<file path="config.mk">
export PLATFORM = ihp-sg13g2
export DESIGN_NAME = way_fill_decoder
export DESIGN_NICKNAME = d
export VERILOG_FILES = /design/src/rtl/cache_pkg.sv /design/src/rtl/way_decoder.sv /design/src/rtl/way_fill_decoder.sv
export SDC_FILE = /design/constraint.sdc
export NUM_CORES = 1
export LEC_CHECK = 0
export BUFFER_PORTS_ARGS = -buffer_cell sg13g2_buf_1
export CORE_AREA = 18 18 81 84
export DETAILED_ROUTE_END_ITERATION = 10
export DIE_AREA = 0 0 99 102
export GPL_ROUTABILITY_DRIVEN = 0
export REMOVE_ABC_BUFFERS = 1
export SYNTH_ARGS = -nofsm -noshare
export SYNTH_HDL_FRONTEND = slang
export SYNTH_SLANG_ARGS = --single-unit
</file>
<file path="constraint.sdc">
create_clock -name clk -period 0.9 [get_ports clk]
set_clock_uncertainty 0.05 [all_clocks]
set_input_delay 0.045 -clock clk [delete_from_list [all_inputs] [get_ports clk]]
set_output_delay 0.045 -clock clk [all_outputs]
set_load 0.01 [all_outputs]
</file>
<file path="src/rtl/cache_pkg.sv">
// Shared L2 cache-model constants and the fill-side state encoding.
package cache_pkg;
    localparam int WAYS_DEFAULT  = 8;
    localparam int BEATS_DEFAULT = 8;

    typedef enum logic {IDLE, FILL} fill_state_t;
endpackage

</file>
<file path="src/rtl/way_decoder.sv">
// Binary way index plus enable to one-hot way select; inverse of the hit-way encoder.
// Purely combinational; an index >= WAYS or a low enable yields all zeros.
module way_decoder #(
    parameter int WAYS = cache_pkg::WAYS_DEFAULT,
    parameter int WIDX = (WAYS > 1) ? $clog2(WAYS) : 1
) (
    input  logic [WIDX-1:0] idx,
    input  logic            en,
    output logic [WAYS-1:0] onehot
);
    // An X on idx makes every compare non-true, so onehot resolves to zeros.
    always_comb begin
        onehot = '0;
        for (int i = 0; i < WAYS; i++) begin
            if (en && (idx == WIDX'(i)))
                onehot[i] = 1'b1;
        end
    end
endmodule

</file>
<file path="src/rtl/way_fill_decoder.sv">
// Latches a fill way on req handshake and drives one-hot way_we for each of BEATS beats.
// First write the cycle after accept, done 1 cycle after last write; req_ready low while filling.
module way_fill_decoder
    import cache_pkg::*;
#(
    parameter int WAYS  = WAYS_DEFAULT,
    parameter int BEATS = BEATS_DEFAULT
) (
    input  logic                      clk,
    input  logic                      rst,
    input  logic                      req_valid,
    output logic                      req_ready,
    input  logic [$clog2(WAYS)-1:0]   req_way,
    input  logic                      beat_valid,
    output logic [WAYS-1:0]           way_we,
    output logic [$clog2(BEATS)-1:0]  beat_idx,
    output logic                      busy,
    output logic                      done,
    output logic                      err
);
    localparam int WIDX  = $clog2(WAYS);
    localparam int BWIDX = $clog2(BEATS);

    fill_state_t      state;
    logic [WIDX-1:0]  way_q;
    logic [BWIDX-1:0] cnt;
    logic             way_in_range;
    logic             wr_en;

    assign way_in_range = ({1'b0, req_way} < (WIDX+1)'(WAYS));
    assign req_ready    = (state == IDLE);
    assign busy         = (state == FILL);
    assign beat_idx     = cnt;
    assign wr_en        = (state == FILL) && beat_valid;

    always_ff @(posedge clk or posedge rst) begin
        if (rst) begin
            state <= IDLE;
            way_q <= '0;
            cnt   <= '0;
            done  <= 1'b0;
            err   <= 1'b0;
        end else begin
            done <= 1'b0;
            err  <= 1'b0;
            case (state)
                IDLE: begin
                    if (req_valid) begin
                        if (way_in_range) begin
                            way_q <= req_way;
                            cnt   <= '0;
                            state <= FILL;
                        end else begin
                            err <= 1'b1;
                        end
                    end
                end
                FILL: begin
                    // Terminate explicitly at BEATS-1 so non-power-of-2 BEATS never wraps.
                    if (beat_valid) begin
                        if (cnt == BWIDX'(BEATS - 1)) begin
                            cnt   <= '0;
                            state <= IDLE;
                            done  <= 1'b1;
                        end else begin
                            cnt <= cnt + 1'b1;
                        end
                    end
                end
                default: state <= IDLE;
            endcase
        end
    end

    way_decoder #(.WAYS(WAYS), .WIDX(WIDX)) u_dec (
        .idx    (way_q),
        .en     (wr_en),
        .onehot (way_we)
    );
endmodule
</file>
* After elaboration in Yosys (flattened, before gate mapping)
Index checks and enable logic that the tools add are counted.
** Storage, ports and cells
- Output and inout port bits :: 15
- Bits in registers :: 8
** Operators by class
- $add $sub $neg :: 1
- Multiplexer cells :: 19
- Bitwise gates (word level) :: 1
- Equal/unequal tests :: 10
- Reductions and logical operators :: 12
** Operators with widths (number)
- 3-bit == test, second input constant :: 5
- 1-bit two-way mux :: 14
- 1-bit logical AND :: 9
- 3-bit two-way mux :: 3
- 3-bit by 2-bit == test with 1-bit output, second input constant :: 2
- 3-bit one-hot mux with 2 select lines :: 1
- 2-bit != test, second input constant :: 2
- 2-bit AND reduction :: 2
- 3-bit by 1-bit adder with 3-bit output, second input constant :: 1
- 3-bit by 1-bit == test with 1-bit output, second input constant :: 1
- 3-bit zero test :: 1
- 1-bit one-hot mux with 2 select lines :: 1
- 1-bit NOT :: 1

* Depth between registers and ports, before layout
Gate-level depths: netlist (run 1).
- Depth after elaboration :: 4
- Mapped depth :: 4
- Gate-level depth less buffers :: 3

* Hierarchy
From an unflattened synthesis (run 1), not the netlist that was laid out.
** Second synthesis, totals
- Cells, all modules :: 47
- Area total of the unflattened synthesis :: 760.2 sq um
** Modules (own cells, without submodules)
- way_fill_decoder :: cells each 34, instances 1, area each 640.5 sq um, sequential area each 391.9 sq um
- way_decoder :: cells each 13, instances 1, area each 119.8 sq um, sequential area each 0.0 sq um

* Worst setup path before layout (run 1)
Ideal clock, no wire load.
- Path type :: reg-to-reg
- Start :: reg state (netlist: busy)
- End :: reg way_q[0]
- Arrival time :: 0.573 ns
- Period minus slack after synthesis :: 0.745 ns
- Buffers on the path :: 0
- Required time :: 0.728 ns
- Setup time :: 0.122 ns
- Setup slack :: 0.155 ns
- Stages on the path, launching flop included :: 3
- Path through :: dfrbpq_1 -> nor2b_1 -> mux2_1
** Between the ends
- Longest elaborated chain between the ends :: 2
** RTL lines
- from (decl) :: RTL line way_fill_decoder.sv:24 : fill_state_t state;
- from (signal assigned) :: RTL line way_fill_decoder.sv:38 : state <= IDLE;
- from (signal assigned) :: RTL line way_fill_decoder.sv:52 : state <= FILL;
- from (signal assigned) :: RTL line way_fill_decoder.sv:63 : state <= IDLE;
- 1-bit NOT (no line)
- 2-bit AND reduction (no line)
- to (signal assigned) :: RTL line way_fill_decoder.sv:50 : way_q <= req_way;
- to (decl) :: RTL line way_fill_decoder.sv:25 : logic [WIDX-1:0] way_q;
No other way between the ends.
A chain may end at the register's enable or synchronous reset.

* Worst setup path after layout (run 1)
- Start :: reg way_q[2]
- End :: out way_we[2]
** Between the ends
- Longest elaborated chain between the ends :: 3
** RTL lines
- 3-bit by 2-bit == test with 1-bit output :: RTL line way_decoder.sv:15 : if (en && (idx == WIDX'(i)))
- 1-bit logical AND :: RTL line way_decoder.sv:15
- 1-bit two-way mux :: RTL line way_decoder.sv:15
- to (decl) :: RTL line way_fill_decoder.sv:15 : output logic [WAYS-1:0] way_we,
No other way between the ends.

==> impl_metrics.ini, run 1 <==
[cells_and_area]
fin_nets = 80
num-fill-cells = 283
finalNonFillerCells = 71
drive_gt1_share_pct = 9.86
antenna-diode-count = 0
synthToLayoutAreaGrowth_pct = 21.9

[floorplanning]
chipHeight_um = 102
design.core.area_um2 = 4010
ios = 22
placement_rows = 17
die_footprint_um2 = 10100
well_tap_count = 0
die_wd_um = 99
initial_utilization_pct = 19.2

[pwr]
power.share.sequential_pct = 60.9
clock_power_share_pct = 10.5
net-switching-power_mw = 0.360
internal-power_mw = 0.926
comb_power_share_pct = 28.6
netSwitchingFraction_pct = 28.0
static-leakage-power_nw = 195
ir_drop_worst_case_vdd_v = 0.00215
power_density_nw_per_um2 = 1370
p_total_mw = 1.29

[sta]
report.final.hold_viol_count = 0
timing.final.crit_share_pct = 90.4
unrepaired_setup_endpoints_after_global_routing = no
final-max-slew-violation-count = 0
timing.setup.tns_ps = 0
drv_fanout = 0
worstMarginPinSlew_ps = 211
timing.slew.headroom_pct = 91.6
maxClockFrequency_mhz = 1230
finalSetupViolCount = 0
postLayoutSetupSlackWorst_ps = 86.8
period_minus_slack_ps = 813

[clock_tree]
root_buffer = sg13g2_buf_2
tritoncts = built
ctsResizeCount = 0
cts_made_buffers = 3
cts_setup_buffers = 0
cts.hold.buffers_added = 0
cts.sinks = 8
htree_num_levels = 1
clk_latency_ps = 150
clk_transition_reported_paths_ps = 40
cts_max_path_buffers = 2

[routing]
vias_per_cell = 5.17
vias = 367
routed_wirelength_um = 1540
detail_route.iter0.violations = 12
drcViolationCount = 0
wl_per_cell_um = 21.7
drt_pre_antenna_iters = 3
drt.antenna.violating_nets = 0

[synthesis]
fraction_of_post_synthesis_cell_area_in_the_top_cell_type_by_area_pct = 50.8
postSynthCellCount = 48
netlist_area_um2 = 771
synth.distinct_cells = 17
yosysWarningCount = 1
sequential_cell_area_fraction_in_the_yosys_report_pct = 50.8
synth-seq-cells = 8
synth.area.top_cells = sg13g2_dfrbpq_1, sg13g2_mux2_1, sg13g2_nor2_1
synth.largest_area_cell = sg13g2_dfrbpq_1
avgSynthCellArea_um2 = 16.1

[worst_setup_path]
regToRegSetupSlack_ps = 150
crit_slowest_cell = sg13g2_dfrbpq_1
path_class = flop to primary output
critPathLaunchType = flop
critical_path.endpoint_type = primary output
path_cells = nand2b_2 > nor3_1 > buf_1
required_ps = 810
critical_path_arrival_ps = 720
crit_path_max_incr_delay_ps = 200
crit_path_max_fanout = 4

[global_routing]
vias_in_the_first_global_route = 376
grt_start_max_net_pins = 9
gr-total-overflow = 0
grt_pass1_wl_um = 2330
initial_antenna_violation_count = 0
globalRouteTotalUtil_pct = 2.22

[placed_design]
place.detailed.hpwl_um = 1360
post-place-cells = 68
portbufs = 20
post-place-ws_ps = 141

[worst_hold_path]
hold_path.class = input pin to flop

[flow_run]
drv_cap = 0

[run_status]
outcome = finished clean
-- path summary, 6_finish.rpt --
path / start / endpoint / cells after the start
min in group asynchronous: rst / way_q[0] / 2
max: way_q[2] / way_we[2] / 3
max in group asynchronous: rst / beat_idx[2] / 2
min reg2reg: beat_idx[1] / done / 2
max reg2reg: busy / beat_idx[0] / 4
min: req_way[2] / way_q[2] / 2
-- registers in the layout (all words and copies together) (netlist names) --
signal / count
busy: 1
done: 1
way_q: 3
beat_idx: 3
-- cells in the mapped netlist --
| library cell | n |
|---|---|
| sg13g2_dfrbpq_1 | 8 |
| sg13g2_nand3_1 | 3 |
| sg13g2_nor3_1 | 4 |
| sg13g2_nand2_1 | 5 |
| sg13g2_mux2_1 | 3 |
| sg13g2_nand2b_1 | 2 |
| sg13g2_a21oi_1 | 1 |
| sg13g2_nand3b_1 | 1 |
| sg13g2_o21ai_1 | 4 |
| sg13g2_xor2_1 | 1 |
| sg13g2_buf_8 | 1 |
| sg13g2_nand4_1 | 1 |
| sg13g2_tielo | 1 |
| sg13g2_inv_1 | 3 |
| sg13g2_nor2_1 | 7 |
| sg13g2_buf_1 | 1 |
| sg13g2_nor2b_1 | 2 |
-- per-stage QoR --
stage	hold slack [ps]	util [%]	instance area [µm²]
detailed placement	186	22.4	900
global route	24.3	23.4	940
floorplan	104	-	740
global placement	187	22.4	900
finish	29.3	23.4	940
CTS	24.4	23.1	927
-- power groups by stage --
stage / logic [mW] / clock network, mW / registers [mW]
CTS: 0.364 / 0.140 / 0.777
detailed placement: 0.364 / 0 / 0.783
finish: 0.368 / 0.135 / 0.783
global placement: 0.362 / 0 / 0.778
global route: 0.416 / 0.155 / 0.805
floorplan: 0.217 / 0 / 0.780
-- logic make-up after synthesis --
logic type      after synthesis  synth area share, %
compound gates                5                 5.88
simple gates                 25                 27.3
flops                         8                 50.8
buf+inv                       5                 6.12
xor+xnor                      1                 1.88
other cells                   1                0.941
mux                           3                 7.06
-- cell usage in the layout, fill, tap and decap left out --
cell type,count
sg13g2_nand2_1,4
sg13g2_nand3b_1,1
sg13g2_o21ai_1,4
sg13g2_xor2_1,1
sg13g2_dfrbpq_2,2
sg13g2_tielo,1
sg13g2_buf_1,22
sg13g2_nand2_2,1
sg13g2_dfrbpq_1,6
sg13g2_nor2_1,7
sg13g2_nand4_1,1
sg13g2_nand3_1,3
sg13g2_a21oi_1,1
sg13g2_inv_1,3
sg13g2_mux2_1,3
sg13g2_nand2b_2,1
sg13g2_nand2b_1,1
sg13g2_buf_2,3
sg13g2_nor3_1,4
sg13g2_nor2b_1,2
-- worst max-delay path, delay by kind of cell (launching register included) --
kind	cells	cell delay, ps
buffers and inverters	1	130
DFF	1	200
and+or+nand+nor	2	240
-- per-layer routing --
layer	routed length (µm)	share of wire (%)	global-route usage, %
Metal5	0	0	0
Metal4	0	0	0
Metal3	866	56	3.79
Metal2	677	44	5.22
-- area by class of cell --
class / instances / area, µm² / share of cell area, %
Clock buffer: 3 / 27.2 / 2.90
Sequential cell: 8 / 396 / 42.1
Timing Repair Buffer: 22 / 160 / 17.0
Tie cell: 1 / 7.26 / 0.772
Inverter: 3 / 16.3 / 1.74
Multi-Input combinational cell: 34 / 334 / 35.5
No activity file was read; power rests on OpenSTA's default activity.
==> run 2: changes to the inputs <==
Settings changed: ABC_AREA set to 0, CORE_AREA 18 18 81 84 to 25 25 88 91, DIE_AREA 0 0 99 102 to 0 0 113 116.
==> run 2 against run 1 <==
Sequential power about the same. Combinational power about the same. Routed wire length up 11%. Non-clock buffer count unchanged. Via count up 3.0%. Global-route usage down 0.40 points. Final area down 0.77%. Register-to-register slack about the same. Fmax down 2.7%. Count of clock-buffer cells in the layout unchanged. Power down 0.67%. Critical endpoint unchanged. Largest power group unchanged. Highest routed layer is now Metal4.
==> impl_metrics.ini, run 2 (synthesis gave the netlist of run 1 again) <==
[floorplanning]
chipHeight_um = 116
die_wd_um = 113
initial_utilization_pct = 19.2
design.core.area_um2 = 4010
ios = 22
well_tap_count = 0
die_footprint_um2 = 13100
placement_rows = 17

[cells_and_area]
finalNonFillerCells = 71
layout.cells.most_common = sg13g2_buf_1
most-common-layout-cells = sg13g2_buf_1, sg13g2_nor2_1, sg13g2_dfrbpq_1
num-fill-cells = 293
fin_nets = 80
drive_gt1_share_pct = 7.04
antenna-diode-count = 0
synthToLayoutAreaGrowth_pct = 20.9

[routing]
metal3RoutedLength_um = 997
drt.antenna.violating_nets = 0
vias_per_cell = 5.32
detail_route.iter0.violations = 21
routed-wl-metal4_um = 14
wl_per_cell_um = 24.2
routed_wirelength_um = 1720
wl_metal2_um = 705
drcViolationCount = 0
vias = 378
drt_pre_antenna_iters = 4

[pwr]
net-switching-power_mw = 0.363
internal-power_mw = 0.915
ir_drop_worst_case_vdd_v = 0.00512
static-leakage-power_nw = 193
clock_power_share_pct = 10.1
comb_power_share_pct = 28.9
power_density_nw_per_um2 = 1370
power.share.sequential_pct = 61.0
netSwitchingFraction_pct = 28.4

[clock_tree]
cts_made_buffers = 3
root_buffer = sg13g2_buf_2
htree_num_levels = 1
cts_max_path_buffers = 2
clk_transition_reported_paths_ps = 40
cts.sinks = 8
tritoncts = built
clk_latency_ps = 140
cts_setup_buffers = 0

[sta]
maxClockFrequency_mhz = 1200
unrepaired_setup_endpoints_after_global_routing = no
timing.setup.tns_ps = 0
report.final.hold_viol_count = 0
finalSetupViolCount = 0
drv_fanout = 0
timing.final.crit_share_pct = 92.9
final-max-slew-violation-count = 0
worstMarginPinSlew_ps = 202
period_minus_slack_ps = 836
timing.slew.headroom_pct = 92.0

[worst_setup_path]
path_cells = nand2b_1 > nor3_1 > buf_1
crit_slowest_cell = sg13g2_dfrbpq_1
crit_path_max_incr_delay_ps = 200
critical_path_arrival_ps = 740
crit_path_max_fanout = 4
required_ps = 810
critPathLaunchType = flop
critical_path.endpoint_type = primary output
path_class = flop to primary output

[global_routing]
grt_pass1_wl_um = 2510
vias_in_the_first_global_route = 368
gr-total-overflow = 0
globalRouteTotalUtil_pct = 1.82
grt_start_max_net_pins = 9
initial_antenna_violation_count = 0

[placed_design]
portbufs = 20
place.detailed.hpwl_um = 1570
post-place-cells = 68

[worst_hold_path]
hold_path.class = input pin to flop

[flow_run]
drv_cap = 0

[run_status]
outcome = finished clean
[run 2: power by group through the flow]
stage	Clock [mW]	Sequential (mW)	Combinational (mW)
floorplan	0	0.780	0.217
global placement	0	0.779	0.368
detailed placement	0	0.785	0.374
CTS	0.131	0.779	0.375
global route	0.143	0.802	0.418
finish	0.129	0.780	0.369
[run 2: stage by stage]
stage	power, mW	worst slack (ps)	util, %	instance area, µm²	hold WS [ps]
3_5_place_dp	1.16	141	22.4	900	185
4_1_cts	1.28	27.1	23.1	927	31.9
2_1_floorplan	0.997	155	-	740	104
5_1_grt	1.36	0.581	23.3	933	28.9
3_3_place_gp	1.15	179	22.4	900	187
6_report	1.28	63.9	23.3	933	35.3
[run 2: path summary, 6_finish.rpt]
path	from	endpoint	slack [ps]	cells after the start
max reg2reg	busy	beat_idx[0]	160	4
min reg2reg	beat_idx[1]	done	280	2
min	req_way[0]	way_q[0]	40	2
min in group asynchronous	rst	busy	210	2
max in group asynchronous	rst	beat_idx[1]	570	2
max	way_q[2]	way_we[2]	60	3
[run 2: layout make-up]
class	instances	area (µm²)	share of cell area (%)
inverters	3	16.3	1.75
multi-input cells	34	328	35.2
repair buffers	22	160	17.1
flip-flops and latches	8	394	42.2
tie cells	1	7.26	0.778
clock buffers	3	27.2	2.92
[run 2: per-layer routing]
layer / GRT usage (%) / share of wire [%] / vias up
Metal5: 0 / 0 / -
Metal4: 0 / 0.82 / 0
Metal3: 3.25 / 58 / 4
Metal2: 4.11 / 41 / 165
Metal1: - / - / 209
[run 2: critical path: cells and delay by family, from the launching register on]
| kind | cells | cell delay, ps |
|---|---|---|
| buffers and inverters | 1 | 130 |
| flip-flops | 1 | 200 |
| AND/OR/NAND/NOR | 2 | 270 |
[run 2: repair_timing]
action                                  in CTS  in global routing
hold buffers                                 0                  0
endpoints found under the hold margin        0                  0
gates resized for setup                      0                  2
endpoints found under the setup margin       0                  2
==> run 3: changes to the inputs <==
Settings changed: ABC_AREA 0 to 1, GPL_TIMING_DRIVEN set to 0.
==> run 3 against run 2 <==
The flow now finishes with violations (setup timing). Flip-flop and latch count is the same. Non-clock buffer count rose by 2. Worst setup slack worse by 74 ps. Register-to-register slack lost 40 ps. Combinational power grew 36%. Critical path depth is the same. Synthesized cell count up 6.3%.
==> impl_metrics.ini, run 3 <==
[run_status]
outcome = finished, violations left
violations = setup timing

[worst_setup_path]
critPathLaunchType = flop
crit-reg2reg-launch = busy
required_ps = 810
critical_path.endpoint_type = primary output
path_class = flop to primary output
regToRegSetupSlack_ps = 120
critical_path_arrival_ps = 820
crit_path_max_fanout = 5
worst_r2r_path_depth = 6
r2r-end = beat_idx[1]

[synthesis]
synth-seq-cells = 8
fraction_of_post_synthesis_cell_area_in_the_top_cell_type_by_area_pct = 51.1
avgSynthCellArea_um2 = 15.0
synth.distinct_cells = 14
sequential_cell_area_fraction_in_the_yosys_report_pct = 51.1
synth.largest_area_cell = sg13g2_dfrbpq_1
yosysWarningCount = 1
netlist_area_um2 = 767
commonest_cells_in_the_netlist = sg13g2_dfrbpq_1, sg13g2_nor3_1, sg13g2_inv_1
synth.area.top_cells = sg13g2_dfrbpq_1, sg13g2_nor3_1, sg13g2_nand2_2
ys.flop_type = sg13g2_dfrbpq_1
postSynthCellCount = 51

[routing]
drt_pre_antenna_iters = 4
wl_per_cell_um = 25.9
drt.antenna.violating_nets = 0
vias_per_cell = 4.90
routed_wirelength_um = 1990
vias = 377
drcViolationCount = 0
detail_route.iter0.violations = 45

[clock_tree]
cts.sinks = 8
cts.hold.buffers_added = 0
clk_latency_ps = 150
cts_made_buffers = 3
root_buffer = sg13g2_buf_2
tritoncts = built
clk_transition_reported_paths_ps = 50
htree_num_levels = 1
cts_max_path_buffers = 2

[sta]
timing.final.crit_share_pct = 101
period_minus_slack_ps = 910
report.final.hold_viol_count = 0
finalSetupViolCount = 1
drv_fanout = 0
final-max-slew-violation-count = 0
maxClockFrequency_mhz = 1100
worstMarginPinSlew_ps = 210
unrepaired_setup_endpoints_after_global_routing = yes
postLayoutSetupSlackWorst_ps = -10.2
timing.slew.headroom_pct = 91.6

[floorplanning]
initial_utilization_pct = 19.1
die_wd_um = 113
die_footprint_um2 = 13100
well_tap_count = 0
ios = 22
placement_rows = 17
design.core.area_um2 = 4010
chipHeight_um = 116

[flow_run]
drv_cap = 0

[global_routing]
grt_pass1_wl_um = 2720
gr-total-overflow = 0
globalRouteTotalUtil_pct = 1.98
vias_in_the_first_global_route = 393
initial_antenna_violation_count = 0
grt_start_max_net_pins = 9

[worst_hold_path]
whs_path_depth = 3
timing.hold.worst.start = req_way[2]
hold_path.class = input pin to flop
worstHoldEndpoint = way_q[2]

[pwr]
ir_drop_worst_case_vdd_v = 0.00728
static-leakage-power_nw = 188
p_total_mw = 1.42
power_density_nw_per_um2 = 1380

[placed_design]
place.detailed.hpwl_um = 1580
portbufs = 20
placed_area_um2 = 913

[cells_and_area]
fin_area_um2 = 1030
final_util_pct = 25.7
synthToLayoutAreaGrowth_pct = 34.3
layout.cells.most_common = sg13g2_buf_1
drive_gt1_share_pct = 42.9
antenna-diode-count = 0
most-common-layout-cells = sg13g2_buf_1, sg13g2_buf_2, sg13g2_inv_1, sg13g2_nor3_2, sg13g2_dfrbpq_1
fin_nets = 86
## run 3: cell count changes after synthesis, moves of 4 or more
cell            delta
sg13g2_inv_1       +4
sg13g2_nand2_2     +6
sg13g2_nor3_1      +4
sg13g2_a21oi_1     +4
## run 3: cells by family after synthesis
group	synth area share, %
and+or+nand+nor	27.4
other	0.946
DFF	51.1
buffers and inverters	9.69
AOI/OAI and AO/OA	10.9
## run 3: how the worst max path moves through the flow
stage | startpoint | end | slack (ps)
floorplan | beat_idx[0] | beat_idx[2] | 190
global placement | busy | way_we[1] | 160
detailed placement | busy | beat_idx[2] | 30
CTS | busy | way_we[5] | 20
global route | busy | way_we[6] | -60
finish | way_q[1] | way_we[7] | -10
## run 3: what timing repair did
item                       CTS  global route
pin swaps                    0             1
setup buffers                1             2
resized for setup            5            12
setup endpoints to repair    8            10
## run 3: cell type report
| cell class | count | area, µm² |
|---|---|---|
| fillers | 292 | 2980 |
| flip-flops and latches | 8 | 394 |
| multi-input cells | 31 | 345 |
| repair buffers | 24 | 191 |
| inverters | 10 | 67.1 |
| clock buffers | 3 | 27.2 |
| tie cells | 1 | 7.26 |
## run 3: layer usage
metal	up-vias	GRT usage, %	wire [µm]
Metal5	-	0	0
Metal1	217	-	-
Metal4	0	0	7
Metal2	156	4.01	991
Metal3	4	3.89	995
## run 3: report_power, final
part / switching, mW / internal, mW
Combinational: 0.314 / 0.186
Sequential: 0.106 / 0.683
Clock: 0.0669 / 0.0656
## run 3: through the flow
stage / setup slack (ps) / hold WS (ps) / setup TNS, ps / cells
6_report: -10.2 / 14.0 / -10.2 / 77
5_1_grt: -64.4 / 19.9 / -353 / 77
4_1_cts: 17.2 / 11.6 / 0 / 75
3_5_place_dp: 29.8 / 174 / 0 / 71
3_3_place_gp: 157 / 174 / 0 / 70
2_1_floorplan: 195 / 97.8 / 0 / 50
## run 3: worst max-delay path, stage by stage, from the launching register on
cell and delay, ps:
sg13g2_dfrbpq_1 250, sg13g2_inv_1 150, sg13g2_nor3_1 150, sg13g2_buf_2 120
